==> src/rtl/alu_pkg.sv <==
// Shared ALU issue definitions: ALU control codes, ALUOp and funct encodings,
// and the issue-entry record carried through the skid buffer.
package alu_pkg;

    localparam int ALU_WIDTH = 32;

    localparam logic [2:0] ALU_ADD = 3'b010;
    localparam logic [2:0] ALU_SUB = 3'b110;
    localparam logic [2:0] ALU_AND = 3'b000;
    localparam logic [2:0] ALU_OR  = 3'b001;
    localparam logic [2:0] ALU_SLT = 3'b111;

    localparam logic [1:0] ALUOP_ADD   = 2'b00;
    localparam logic [1:0] ALUOP_SUB   = 2'b01;
    localparam logic [1:0] ALUOP_FUNCT = 2'b10;
    localparam logic [1:0] ALUOP_RSVD  = 2'b11;

    localparam logic [5:0] FUNCT_ADD = 6'b100000;
    localparam logic [5:0] FUNCT_SUB = 6'b100010;
    localparam logic [5:0] FUNCT_AND = 6'b100100;
    localparam logic [5:0] FUNCT_OR  = 6'b100101;
    localparam logic [5:0] FUNCT_SLT = 6'b101010;

    typedef struct packed {
        logic [2:0]           ctrl;
        logic                 illegal;
        logic [ALU_WIDTH-1:0] a;
        logic [ALU_WIDTH-1:0] b;
    } issue_entry_t;

    localparam issue_entry_t ENTRY_RESET = '{
        ctrl:    ALU_ADD,
        illegal: 1'b0,
        a:       '0,
        b:       '0
    };

endpackage

==> src/rtl/alu_ctrl_decode.sv <==
// Combinational ALUOp/funct -> ALU control decoder. Undecodable ops fall back to add;
// they are flagged on o_illegal only when ALU_ILLEGAL_TRAP_EN is defined.
module alu_ctrl_decode
    import alu_pkg::*;
(
    input  logic [1:0] i_alu_op,
    input  logic [5:0] i_funct,
    output logic [2:0] o_ctrl,
    output logic       o_illegal
);

`ifdef ALU_ILLEGAL_TRAP_EN
    localparam logic TRAP_EN = 1'b1;
`else
    localparam logic TRAP_EN = 1'b0;
`endif

    always_comb begin
        // NOTE: every output gets a default before the case so no path can infer a latch.
        o_ctrl    = ALU_ADD;
        o_illegal = 1'b0;
        unique case (i_alu_op)
            ALUOP_ADD: o_ctrl = ALU_ADD;
            ALUOP_SUB: o_ctrl = ALU_SUB;
            ALUOP_FUNCT: begin
                case (i_funct)
                    FUNCT_ADD: o_ctrl = ALU_ADD;
                    FUNCT_SUB: o_ctrl = ALU_SUB;
                    FUNCT_AND: o_ctrl = ALU_AND;
                    FUNCT_OR:  o_ctrl = ALU_OR;
                    FUNCT_SLT: o_ctrl = ALU_SLT;
                    default:   o_illegal = TRAP_EN;
                endcase
            end
            ALUOP_RSVD: o_illegal = TRAP_EN;
        endcase
    end

endmodule

==> src/rtl/alu_ctrl_issue.sv <==
// EX-stage issue unit: decodes the op, then queues it in a 2-entry skid buffer ahead
// of the ALU. Illegal-op flagging is enabled by defining ALU_ILLEGAL_TRAP_EN.
module alu_ctrl_issue
    import alu_pkg::*;
#(
    parameter int WIDTH = ALU_WIDTH
) (
    input  logic             clk,
    input  logic             reset,
    input  logic             flush,
    input  logic             in_valid,
    output logic             in_ready,
    input  logic [1:0]       alu_op,
    input  logic [5:0]       funct,
    input  logic [WIDTH-1:0] in_a,
    input  logic [WIDTH-1:0] in_b,
    output logic             out_valid,
    input  logic             out_ready,
    output logic [2:0]       control,
    output logic [WIDTH-1:0] a,
    output logic [WIDTH-1:0] b,
    output logic             illegal
);

    issue_entry_t r_e0;
    issue_entry_t r_e1;
    logic         r_e0_valid;
    logic         r_e1_valid;

    logic         w_in_fire;
    logic         w_out_fire;
    logic         w_e0_free;
    logic [2:0]   w_dec_ctrl;
    logic         w_dec_illegal;
    issue_entry_t w_in_entry;

    alu_ctrl_decode u_decode (
        .i_alu_op  (alu_op),
        .i_funct   (funct),
        .o_ctrl    (w_dec_ctrl),
        .o_illegal (w_dec_illegal)
    );

    assign w_in_entry = '{ctrl: w_dec_ctrl, illegal: w_dec_illegal, a: in_a, b: in_b};

    // in_ready comes straight from the entry1 flop, so it is registered by construction.
    assign in_ready   = !r_e1_valid;
    assign w_in_fire  = in_valid && in_ready;
    assign w_out_fire = r_e0_valid && out_ready;
    assign w_e0_free  = !r_e0_valid || w_out_fire;

    always_ff @(posedge clk) begin
        // NOTE: state is updated with non-blocking assignments so every flop samples pre-edge values.
        if (reset) begin
            r_e0_valid <= 1'b0;
            r_e1_valid <= 1'b0;
            r_e0       <= ENTRY_RESET;
        end else if (flush) begin
            r_e0_valid <= 1'b0;
            r_e1_valid <= 1'b0;
        end else if (w_e0_free) begin
            if (r_e1_valid) begin
                r_e0       <= r_e1;
                r_e0_valid <= 1'b1;
                r_e1_valid <= w_in_fire;
            end else begin
                r_e0_valid <= w_in_fire;
                if (w_in_fire) r_e0 <= w_in_entry;
            end
        end else if (w_in_fire) begin
            r_e1_valid <= 1'b1;
        end
    end

    // NOTE: the skid payload is never reset; its valid flag alone decides whether it is read.
    always_ff @(posedge clk) begin
        if (w_in_fire && (r_e1_valid || !w_e0_free)) begin
            r_e1 <= w_in_entry;
        end
    end

    assign out_valid = r_e0_valid;
    assign control   = r_e0.ctrl;
    assign a         = r_e0.a;
    assign b         = r_e0.b;
    assign illegal   = r_e0_valid && r_e0.illegal;

endmodule

==> config.mk <==
export PLATFORM = ihp-sg13g2
export DESIGN_NAME = alu_ctrl_issue
export DESIGN_NICKNAME = d
export VERILOG_FILES = /design/src/rtl/alu_pkg.sv /design/src/rtl/alu_ctrl_decode.sv /design/src/rtl/alu_ctrl_issue.sv
export SDC_FILE = /design/constraint.sdc
export NUM_CORES = 1
export LEC_CHECK = 0
export BUFFER_PORTS_ARGS = -buffer_cell sg13g2_buf_2
export CAP_MARGIN = 20
export CELL_PAD_IN_SITES_DETAIL_PLACEMENT = 1
export CELL_PAD_IN_SITES_GLOBAL_PLACEMENT = 1
export CORE_AREA = 18 18 201 204
export DETAILED_ROUTE_END_ITERATION = 8
export DIE_AREA = 0 0 219 222
export PLACE_DENSITY_LB_ADDON = 0.12
export SYNTH_ARGS = -nofsm -noshare
export SYNTH_HDL_FRONTEND = slang
export SYNTH_SLANG_ARGS = --single-unit
==> constraint.sdc <==
create_clock -name clk -period 2.45 [get_ports clk]
set_clock_uncertainty 0.05 [all_clocks]
set_input_delay 0.49 -clock clk [delete_from_list [all_inputs] [get_ports clk]]
set_output_delay 0.49 -clock clk [all_outputs]
set_load 0.005 [all_outputs]
==> results.rst, run 1 <==
.. list-table::
   :header-rows: 1

   * - Metric
     - Value
   * - Sw Pwr
     - 1.11 mW
   * - Global-route wire length before repair
     - between 30 and 40 mm
   * - Worst path buffer plus inverter count
     - 4
   * - Final std cells w/o fill
     - a little under 900
   * - Last weighted congestion value of the routability-driven placer
     - 0.502
   * - Clock Root Buffer
     - buf_8
   * - Overall routing resource usage
     - 6.78%
   * - Most frequent CP cell
     - buf_1
   * - Setup total negative slack
     - 0 ns
   * - Delay of the slowest cell on the worst path
     - ~0.24 ns
   * - Post-CTS resize count
     - 0
   * - Sequential share of the synthesized area
     - 58.1%
   * - Clock share of power
     - between 40 and 50%
   * - Cell Chain, Critical Path
     - buf_1, buf_1, buf_1, buf_1, mux2_1, nor2_1, nor3_1
   * - Critical Path Stages
     - 7
   * - WL Metal2
     - around 14 mm
   * - Worst setup path category
     - reg2reg
   * - Synth Instances
     - 538
   * - First element of the critical path
     - r_e1_valid
   * - Die boundary height
     - around 220 um
   * - Post-route worst hold slack
     - 0.240 ns
   * - Kind of start point of the critical path
     - flip-flop
   * - Count of unresolved DRC violations after routing
     - 0
   * - Worst-case headroom to the max-slew limit
     - 89.6%
   * - CP max-delay cell
     - buf_1
   * - Routed wl Metal3
     - 10.4 mm
   * - Period utilization
     - 66.8%
   * - Switching share of power
     - between 15 and 20%
   * - Clock latency reported for the late side of the worst-skew pair
     - 0.37 ns
   * - Overall power of the completed layout
     - 6.74 mW
   * - Clock H-tree levels
     - 5
   * - Number of vias after detailed routing
     - 4,592
   * - Cell family contributing the most delay on the critical path
     - buffers and inverters
   * - Unrepaired setup endpoints after global routing
     - no
   * - Global-route congestion overflow total
     - 0
   * - IO buf count
     - 145
   * - Highest achievable clock rate
     - 611 MHz
   * - Slew @ Worst Pin
     - 0.261 ns
   * - Via count of the first global-routing pass
     - around 5,400
   * - Element type at the critical path end
     - flip-flop
   * - First-pass iteration count of the detailed router
     - 4
   * - Post-Route Utilization
     - between 40% and 50%
   * - Pins over their fanout limit
     - 1
   * - # nets final
     - 962
   * - DIE WIDTH
     - 219 um
   * - Maximum number of pins on one net before global-route repair
     - 17
   * - Count of warnings emitted by yosys
     - 1
   * - CTS buffer count
     - slightly below 50
   * - Maximum number of buffers from clock root to sink
     - 3
   * - Count of final max-slew check failures
     - 0
   * - Number of instances in the placed design
     - 834
   * - Share of cells above drive strength 1
     - 22.6%
   * - Total detailed-routing wirelength
     - 24.2 mm
   * - DP Wirelength
     - between 15 and 20 mm
   * - CTS tree
     - done
   * - Leakage Power
     - 1150 nW
   * - Signed area change from the synthesized netlist to the final layout
     - 32.2%
   * - Tap cell count
     - 0
   * - Reg power frac
     - between 50% and 60%
   * - Number of diodes added for antenna fixing
     - 0
   * - Violated checks
     - max-fanout violations
   * - Worst Setup EP
     - a[8]
   * - Endpoint required time on the critical path
     - 2.64 ns
   * - Core footprint
     - roughly 33,000 um^2
   * - Starting Density
     - 34.7%
   * - Mapped Area
     - 11,500 um^2
   * - Syn_area_per_cell
     - 21.3 um^2
   * - Max Fanout on Critical Path
     - 8
   * - Endpoint of the lowest-slack register-to-register path
     - a[8]
   * - Vias per cell
     - approximately 5.2
   * - Count of buffers added by post-CTS timing repair for setup
     - 0
   * - Clock sink count
     - 136
   * - Internal reg-to-reg setup slack
     - 0.81 ns
   * - CTS clock-pin slew for the worst setup and hold paths
     - roughly 0.030 ns
   * - Total power divided by cell area
     - 444 nW/um^2
   * - Outcome
     - complete, but fails checks
   * - Max rail drop VDD
     - 4.10 mV
   * - Area enclosed by the die boundary
     - 48,600 um^2
   * - Metal4 routed WL
     - around 180 um
   * - Count of antenna-violating nets left after detailed routing
     - 0
   * - Data arrival at the endpoint of the critical path
     - 1.83 ns
   * - Hold Buf Count CTS
     - 0
   * - Flip-flop and latch count after synthesis
     - about 140
   * - Post-layout minimum cycle time
     - approximately 1.6 ns
   * - Cells on worst reg2reg path
     - 7
   * - Wire length per cell
     - 27.2 um
   * - R2R Path Start
     - r_e1_valid
   * - Number of hold-slack violations in the final timing report
     - 0
   * - DR iter-0 viols
     - approximately 150
   * - Number of antenna violations at the first check in global routing
     - 0
   * - Max-Cap Viols
     - 0
   * - Hold/Removal Path Class
     - in2reg
   * - Internal power summed over all cells
     - ~5.6 mW
   * - Combinational share of power
     - 6.7%
   * - Synth cell types
     - 28
   * - Number of placement rows
     - 48
   * - IO Count
     - ~150
   * - Setup violation total in the final timing report
     - 0
[worst min-delay path by stage]
stage	startpoint	to	slack, ns	cells after the start
final	flush	out_valid	0.24	2
after global routing	flush	out_valid	0.22	2
after CTS	flush	out_valid	0.21	2
after detailed placement	r_e1[67]	r_e1[67]	0.25	1
after global placement	r_e1[67]	r_e1[67]	0.25	1
after floorplan	control[0]	control[0]	0.24	2
[logic make-up after synthesis]
group,Yosys count,synth area share (%)
AOI/OAI and AO/OA,10,0.949
and+or+nand+nor,218,15.3
muxes,129,20.4
buffers and inverters,43,5.08
other,2,0.127
DFF,136,58.1
[cell usage after synthesis (all sizes together)]
library cell  count  area (um^2)
a21o              3         38.1
a21oi             3         27.2
a221oi            1         14.5
a22oi             1         10.8
and2              3         27.2
buf              40          564
dfrbpq          136         6660
inv               3         18.1
mux2            129         2340
nand2             1         7.26
nand2b            1         9.07
nand3             2         18.1
nand4             2         21.8
nor2            133          969
nor2b             4         39.9
nor3             70          642
o21ai             2         18.1
or3               2         25.4
tiehi             1         7.26
tielo             1         7.26
[metal layers]
metal	share of wire (%)	track usage [%]
Metal5	0	0
Metal4	0.74	0
Metal3	43	10.6
Metal2	56	17.3
[flip-flops by register name, indices dropped and copies added (netlist names)]
| name | count |
|---|---|
| r_e1_valid | 1 |
| b | 32 |
| r_e1 | 67 |
| control | 3 |
| out_valid | 1 |
| a | 32 |
[area by class of cell]
| class | instances | area, um^2 |
|---|---|---|
| inverters | 3 | 18.1 |
| fillers | 2196 | 17900 |
| flip-flops and latches | 136 | 6660 |
| clock inverters | 8 | 43.5 |
| multi-input cells | 357 | 4210 |
| repair buffers | 201 | 1730 |
| tie cells | 137 | 994 |
| clock buffers | 49 | 1500 |
[cell usage in the layout (no fill, tap or decap), types with 10 or more instances in the layout]
cell and instances:
buf_1 53, nor2_1 132, nor3_1 69, mux2_1 129, buf_2 148, inv_1 10
buf_16 16, dfrbpq_1 136, buf_8 33, tiehi 136
[power by group through the flow]
stage	Sequential, mW	Clock [mW]	Combinational [mW]
after floorplan	3.52	0	0.296
after global placement	3.54	0	0.440
after detailed placement	3.56	0	0.451
after CTS	3.54	2.80	0.458
after global routing	3.56	2.91	0.505
final	3.53	2.76	0.448
[metrics by stage]
step / instance area, um^2 / worst slack (ns)
CTS: 15200 / 0.755
global placement: 13600 / 0.664
detailed placement: 13600 / 0.614
finish: 15200 / 0.813
global route: 15200 / 0.632
floorplan: 12400 / 1.22
No activity file was read; power rests on OpenSTA's default activity.
==> run 2, diff against run 1 <==
==> constraint.sdc (replaced) <==
create_clock -name clk -period 1.3 [get_ports clk]
set_clock_uncertainty 0.05 [all_clocks]
set_input_delay 0.26 -clock clk [delete_from_list [all_inputs] [get_ports clk]]
set_output_delay 0.26 -clock clk [all_outputs]
set_load 0.005 [all_outputs]
==> run 2 against run 1 <==
Compared with the run above:
- the run still ends with max-fanout violations unresolved
- die area unchanged
- design area increased by 2.7%
- largest power group unchanged
- total power rose by 89%
- utilization up 1.3 points
- via count grew 1.2%
==> results.rst, run 2 (synthesized netlist as in run 1, its figures left out) <==
.. list-table::
   :header-rows: 1

   * - Metric
     - Value
   * - Highest achievable clock rate
     - 851 MHz (+39%)
   * - Number of antenna violations at the first check in global routing
     - 0 (unchanged)
   * - Number of placement rows
     - 48 (unchanged)
   * - Count of final max-slew check failures
     - 0 (unchanged)
   * - Count of unresolved DRC violations after routing
     - 0 (unchanged)
   * - Leakage Power
     - 1130 nW (-1.5%)
   * - Reg power frac
     - 52.2% (-0.2 points)
   * - Global-route congestion overflow total
     - 0 (unchanged)
   * - Area enclosed by the die boundary
     - 48,600 um^2 (unchanged)
   * - Violated checks
     - max-fanout violations
   * - Core footprint
     - 33,100 um^2 (unchanged)
   * - Max Fanout on Critical Path
     - 8 (unchanged)
   * - Final std cells w/o fill
     - 911 (+2.2%)
   * - Post-route worst hold slack
     - 0.0379 ns (-0.202 ns)
   * - Kind of start point of the critical path
     - flip-flop
   * - Clock share of power
     - 40.8% (about the same)
   * - Endpoint of the lowest-slack register-to-register path
     - r_e1[40]
   * - CTS tree
     - done
   * - Hold/Removal Path Class
     - in2reg
   * - IO Count
     - 147 (unchanged)
   * - Vias per cell
     - 5.10 (-0.98%)
   * - Global-route wire length before repair
     - 36.9 mm (-0.93%)
   * - Number of diodes added for antenna fixing
     - 0 (unchanged)
   * - Number of filler cells placed in the layout
     - 2,168 (-1.3%)
   * - Cells on worst reg2reg path
     - 5 (-2)
   * - Die boundary height
     - 222 um (unchanged)
   * - CP max-delay cell
     - dfrbpq_1
   * - Maximum number of buffers from clock root to sink
     - 3 (unchanged)
   * - Post-Route Utilization
     - 47.1% (+1.3 points)
   * - Multi-input gate area in the final layout
     - 4210 um^2 (unchanged)
   * - Worst path buffer plus inverter count
     - 2 (-2)
   * - Last weighted congestion value of the routability-driven placer
     - 0.501 (-0.12%)
   * - Number of hold-slack violations in the final timing report
     - 0 (unchanged)
   * - Post-layout minimum cycle time
     - 1.17 ns (-0.462 ns)
   * - Element type at the critical path end
     - flip-flop
   * - Wire length per cell
     - 26.5 um (-2.3%)
   * - Switching share of power
     - 16.5% (about the same)
   * - DR iter-0 viols
     - 125 (-18%)
   * - Overall power of the completed layout
     - 12.7 mW (+89%)
   * - Clock H-tree levels
     - 5 (unchanged)
   * - Signed area change from the synthesized netlist to the final layout
     - 35.8%
   * - Largest register FFs
     - 67 (unchanged)
   * - Outcome
     - complete, but fails checks
   * - Tap cell count
     - 0 (unchanged)
   * - Pins over their fanout limit
     - 1 (unchanged)
   * - Share of cells above drive strength 1
     - 24.9% (+2.4 points)
   * - Combinational share of power
     - 7.0% (+0.3 points)
   * - R2R Path Start
     - out_valid
   * - Endpoint required time on the critical path
     - 1.50 ns (-1.14 ns)
   * - DP Wirelength
     - 19.1 mm (+0.34%)
   * - Internal reg-to-reg setup slack
     - 0.13 ns (-0.69 ns)
   * - Via count of the first global-routing pass
     - 5,309 (-1.4%)
   * - Most frequent CP cell
     - buf_2
   * - Max rail drop VDD
     - 7.67 mV (+87%)
   * - Count of antenna-violating nets left after detailed routing
     - 0 (unchanged)
   * - Capture endpoint of the worst hold path
     - r_e1[22]
   * - Clock latency reported for the late side of the worst-skew pair
     - 0.38 ns (about the same)
   * - Post-DP Area
     - 13,900 um^2 (+2.0%)
   * - Number of vias after detailed routing
     - 4,649 (+1.2%)
   * - Worst setup path category
     - reg2reg
   * - Delay of the slowest cell on the worst path
     - 0.18 ns (-0.06 ns)
   * - Total power divided by cell area
     - 818 nW/um^2 (+84%)
   * - Worst-case headroom to the max-slew limit
     - 91.0% (+1.4 points)
   * - Clock Root Buffer
     - buf_8
   * - CTS buffer count
     - 49 (unchanged)
   * - Sw Pwr
     - 2.10 mW (+89%)
   * - Register ranked first by flip-flop count
     - r_e1
   * - DIE WIDTH
     - 219 um (unchanged)
   * - Total detailed-routing wirelength
     - 24.2 mm (about the same)
   * - Number of instances in the placed design
     - 845 (+1.3%)
   * - Starting Density
     - 34.7% (unchanged)
   * - Final standard cell area without fillers
     - 15,600 um^2 (+2.7%)
   * - Period utilization
     - 90.4% (+24 points)
   * - Maximum number of pins on one net before global-route repair
     - 17 (unchanged)
   * - Most common library cell in the layout ignoring fill and taps
     - buf_2
   * - First-pass iteration count of the detailed router
     - 4 (unchanged)
   * - Count of buffers added by post-CTS timing repair for setup
     - 0 (unchanged)
   * - Commonest non-fill, non-tap cells in the layout
     - buf_2 (160), dfrbpq_1 (136), tiehi (136), nor2_1 (132), mux2_1 (129)
   * - Storage element area
     - 6660 um^2 (unchanged)
   * - Cell family contributing the most delay on the critical path
     - simple AND/OR/NAND/NOR gates
   * - Unrepaired setup endpoints after global routing
     - no
   * - Max-Cap Viols
     - 0 (unchanged)
   * - IO buf count
     - 145 (unchanged)
   * - Internal power summed over all cells
     - 10.6 mW (+89%)
   * - HP Start
     - in_b[22]
   * - CTS clock-pin slew for the worst setup and hold paths
     - 0.03 ns (about the same)
   * - Setup total negative slack
     - 0 ns (unchanged)
   * - Slew @ Worst Pin
     - 0.226 ns (-0.0347 ns)
   * - Overall routing resource usage
     - 6.75% (-0.024 points)
   * - Post-route worst setup slack
     - 0.125 ns (-0.688 ns)
   * - Cell Chain, Critical Path
     - nor2b_2, nand3_1, buf_2, buf_2, mux2_1
   * - Clock sink count
     - 136 (unchanged)
   * - # nets final
     - 982 (+2.1%)
   * - Setup violation total in the final timing report
     - 0 (unchanged)
   * - Data arrival at the endpoint of the critical path
     - 1.37 ns (-0.46 ns)
   * - Worst setup slack after placement
     - 0.0282 ns (-0.586 ns)
   * - Worst hold path cell count
     - 2 (unchanged)
## run 2: repair_timing
| item | in CTS | in global routing |
|---|---|---|
| endpoints found under the hold margin | 1 | 8 |
| setup endpoints to repair | 0 | 0 |
| resized for setup | 0 | 0 |
| hold buffers | 1 | 8 |
## run 2: worst max-delay path by stage
| stage | from | endpoint | slack, ns | cells past startpoint |
|---|---|---|---|---|
| final | out_valid | r_e1[40] | 0.13 | 5 |
| after global routing | out_valid | b[14] | 0.007 | 6 |
| after CTS | out_valid | b[15] | 0.11 | 6 |
| after detailed placement | out_ready | b[15] | 0.03 | 7 |
| after global placement | out_ready | r_e1[34] | 0.06 | 6 |
| after floorplan | out_ready | control[0] | 0.30 | 6 |
## run 2: power by group through the flow
stage / sequential, mW / combinational [mW] / clock (mW)
after floorplan: 6.64 / 0.557 / 0
after global placement: 6.69 / 0.851 / 0
after detailed placement: 6.71 / 0.875 / 0
after CTS: 6.67 / 0.887 / 5.28
after global routing: 6.70 / 0.993 / 5.52
final: 6.66 / 0.886 / 5.20
## run 2: area by class of cell
cell class	instances	area share, %
sequential	136	42.8
inverter	3	0.117
tie	137	6.38
timing repair buffer	221	13.7
multi-input combinational	357	27.0
clock buffer	49	9.66
clock inverter	8	0.280
## run 2: metal layers
layer / vias to the layer above / wire, um / GRT usage (%)
Metal4: 0 / 182 / 0
Metal3: 27 / 10400 / 10.4
Metal2: 2065 / 13600 / 17.5
Metal5: - / 0 / 0
Metal1: 2557 / - / -
==> run 3, diff against run 2 <==
--- a/config.mk
+++ b/config.mk
@@ -10,6 +10,7 @@
 export CELL_PAD_IN_SITES_DETAIL_PLACEMENT = 1
 export CELL_PAD_IN_SITES_GLOBAL_PLACEMENT = 1
 export CORE_AREA = 18 18 201 204
+export CTS_BUF_LIST = sg13g2_buf_4 sg13g2_buf_8
 export DETAILED_ROUTE_END_ITERATION = 8
 export DIE_AREA = 0 0 219 222
 export PLACE_DENSITY_LB_ADDON = 0.12
==> run 3 against run 2 <==
Compared with the run above:
- the flow still finishes with violations (max-fanout violations)
- worst setup slack lost 0.0043 ns
- non-clock buffer count shrank 9
- global-route usage is essentially flat
- fmax shrank 0.36%
- register-to-register slack is essentially flat
- critical path type unchanged
- highest routed layer unchanged
==> results.rst, run 3 (synthesized netlist as in run 1, its figures left out) <==
.. list-table::
   :header-rows: 1

   * - Metric
     - Value
   * - Outcome
     - complete, but fails checks
   * - Violated checks
     - max-fanout violations
   * - Maximum number of pins on one net before global-route repair
     - 17 (unchanged)
   * - Worst-case headroom to the max-slew limit
     - 91.2% (+0.19 points)
   * - Starting Density
     - 34.7% (unchanged)
   * - Period utilization
     - 90.7% (+0.33 points)
   * - Highest achievable clock rate
     - 848 MHz (-0.36%)
   * - Delay of the slowest cell on the worst path
     - 0.18 ns (about the same)
   * - Post-CTS resize count
     - 0 (unchanged)
   * - Pins over their fanout limit
     - 1 (unchanged)
   * - Number of antenna violations at the first check in global routing
     - 0 (unchanged)
   * - Final std cells w/o fill
     - 902 (-0.99%)
   * - Internal power summed over all cells
     - 9.73 mW (-8.5%)
   * - Post-route worst setup slack
     - 0.121 ns (-0.00427 ns)
   * - Metal4 routed WL
     - 453 um (+150%)
   * - Clock H-tree levels
     - 5 (unchanged)
   * - Register ranked first by flip-flop count
     - r_e1
   * - CTS buffer count
     - 49 (unchanged)
   * - Slew @ Worst Pin
     - 0.222 ns (-0.00488 ns)
   * - Share of cells above drive strength 1
     - 25.3% (+0.36 points)
   * - First element of the critical path
     - out_valid
   * - Setup violation total in the final timing report
     - 0 (unchanged)
   * - Die boundary height
     - 222 um (unchanged)
   * - CTS tree
     - done
   * - Number of placement rows
     - 48 (unchanged)
   * - Count of unresolved DRC violations after routing
     - 0 (unchanged)
   * - Hold/Removal Path Class
     - in2reg
   * - Combinational share of power
     - 7.5% (+0.5 points)
   * - Setup total negative slack
     - 0 ns (unchanged)
   * - Count of antenna-violating nets left after detailed routing
     - 0 (unchanged)
   * - Clock sink count
     - 136 (unchanged)
   * - Routed wl Metal3
     - 10.4 mm (+0.67%)
   * - Endpoint required time on the critical path
     - 1.43 ns (-0.07 ns)
   * - Core footprint
     - 33,100 um^2 (unchanged)
   * - DR iter-0 viols
     - 116 (-7.2%)
   * - R2R Path Start
     - out_valid
   * - # nets final
     - 973 (-0.92%)
   * - Number of instances in the placed design
     - 845 (unchanged)
   * - Global-route congestion overflow total
     - 0 (unchanged)
   * - Maximum number of buffers from clock root to sink
     - 3 (unchanged)
   * - Storage element area
     - 6660 um^2 (unchanged)
   * - Number of diodes added for antenna fixing
     - 0 (unchanged)
   * - Global-route wire length before repair
     - 37.0 mm (+0.25%)
   * - WL Metal2
     - 13.3 mm (-2.6%)
   * - Most frequent CP cell
     - buf_2
   * - Number of hold-slack violations in the final timing report
     - 0 (unchanged)
   * - Max-Cap Viols
     - 0 (unchanged)
   * - DP Wirelength
     - 19.1 mm (unchanged)
   * - Post-DP Area
     - 13,900 um^2 (unchanged)
   * - Total power divided by cell area
     - 773 nW/um^2 (-5.5%)
   * - CTS clock-pin slew for the worst setup and hold paths
     - 0.03 ns (about the same)
   * - Count of final max-slew check failures
     - 0 (unchanged)
   * - Kind of start point of the critical path
     - flip-flop
   * - Wire length per cell
     - 26.8 um (+0.94%)
   * - Clock share of power
     - 35.5% (-5.3 points)
   * - Multi-input gate area in the final layout
     - 4210 um^2 (unchanged)
   * - Via count of the first global-routing pass
     - 5,313 (+0.075%)
   * - Count of buffers added by post-CTS timing repair for setup
     - 0 (unchanged)
   * - Area enclosed by the die boundary
     - 48,600 um^2 (unchanged)
   * - First-pass iteration count of the detailed router
     - 4 (unchanged)
   * - Element type at the critical path end
     - flip-flop
   * - Switching share of power
     - 16.5% (+0.061 points)
   * - Commonest non-fill, non-tap cells in the layout
     - buf_2 (161), dfrbpq_1 (136), tiehi (136), nor2_1 (132), mux2_1 (129)
   * - IO buf count
     - 145 (unchanged)
   * - IO Count
     - 147 (unchanged)
   * - CP max-delay cell
     - dfrbpq_1
   * - Cell Chain, Critical Path
     - nor2b_2, nand3_1, buf_2, buf_2, mux2_1
   * - Clock Root Buffer
     - buf_8
   * - Worst setup slack after placement
     - 0.0282 ns (unchanged)
   * - Number of filler cells placed in the layout
     - 2,219 (+2.4%)
   * - Overall routing resource usage
     - 6.74% (-0.014 points)
   * - Signed area change from the synthesized netlist to the final layout
     - 31.5%
   * - Total detailed-routing wirelength
     - 24.2 mm (about the same)
   * - DIE WIDTH
     - 219 um (unchanged)
   * - Data arrival at the endpoint of the critical path
     - 1.31 ns (-0.06 ns)
   * - Max Fanout on Critical Path
     - 8 (unchanged)
   * - Reg power frac
     - 57.1% (+4.9 points)
   * - Last weighted congestion value of the routability-driven placer
     - 0.501 (unchanged)
   * - Post-layout minimum cycle time
     - 1.18 ns (+0.00427 ns)
   * - Max rail drop VDD
     - 5.97 mV (-22%)
   * - Number of vias after detailed routing
     - 4,639 (-0.22%)
   * - Sw Pwr
     - 1.93 mW (-8.1%)
   * - Final standard cell area without fillers
     - 15,100 um^2 (-3.2%)
   * - Most common library cell in the layout ignoring fill and taps
     - buf_2
   * - HP Start
     - flush
   * - Vias per cell
     - 5.14 (+0.78%)
   * - Largest register FFs
     - 67 (unchanged)
   * - Leakage Power
     - 1140 nW (+1.2%)
   * - Hold Buf Count CTS
     - 0 (-1)
   * - Post-route worst hold slack
     - 0.0731 ns (+0.0352 ns)
   * - Tap cell count
     - 0 (unchanged)
   * - Unrepaired setup endpoints after global routing
     - no
   * - Clock latency reported for the late side of the worst-skew pair
     - 0.30 ns (-0.08 ns)
   * - Worst setup path category
     - reg2reg
-- run 3: cell types whose count changed in the layout (fill, tap and decap cells not counted) --
cell | before | now
buf_2 | 160 | 161
buf_16 | 16 | 0
dlygate4sd3_1 | 9 | 0
buf_8 | 40 | 56
buf_1 | 38 | 37
-- run 3: worst paths after layout --
kind                                   to  slack [ns]  cells after the start
worst max-delay path             r_e1[40]        0.12                      5
worst min-delay path            out_valid        0.07                      2
worst max register to register   r_e1[40]        0.12                      5
worst min register to register   r_e1[67]        0.26                      1
-- run 3: area by class of cell --
cell class,count,area share (%)
tie,137,6.59
inverter,3,0.120
sequential,136,44.2
timing repair buffer,212,13.2
clock inverter,8,0.289
multi-input combinational,357,27.9
clock buffer,49,7.66
-- run 3: power by group through the flow --
stage	clock network (mW)	registers, mW	logic (mW)
floorplan	0	6.64	0.557
global placement	0	6.69	0.851
detailed placement	0	6.71	0.875
CTS	4.23	6.67	0.886
global route	4.44	6.71	0.977
finish	4.14	6.66	0.870
-- run 3: per-layer routing --
layer   part of all wire (%)  track usage (%)
Metal2                    55             17.1
Metal3                    43             10.6
Metal4                   1.9           0.0276
Metal5                     0                0
-- run 3: worst max-delay path, delay by kind of cell, from the launching register on --
kind	cells	cell delay (ns)
DFF	1	0.18
buffers and inverters	2	0.34
and+or+nand+nor	2	0.33
muxes	1	0.16
-- run 3: stage by stage --
step | power (mW) | util [%]
final | 11.7 | 45.6
after global routing | 12.1 | 45.6
after CTS | 11.8 | 45.6
after detailed placement | 7.58 | 41.9
after global placement | 7.54 | 41.9
after floorplan | 7.19 | -
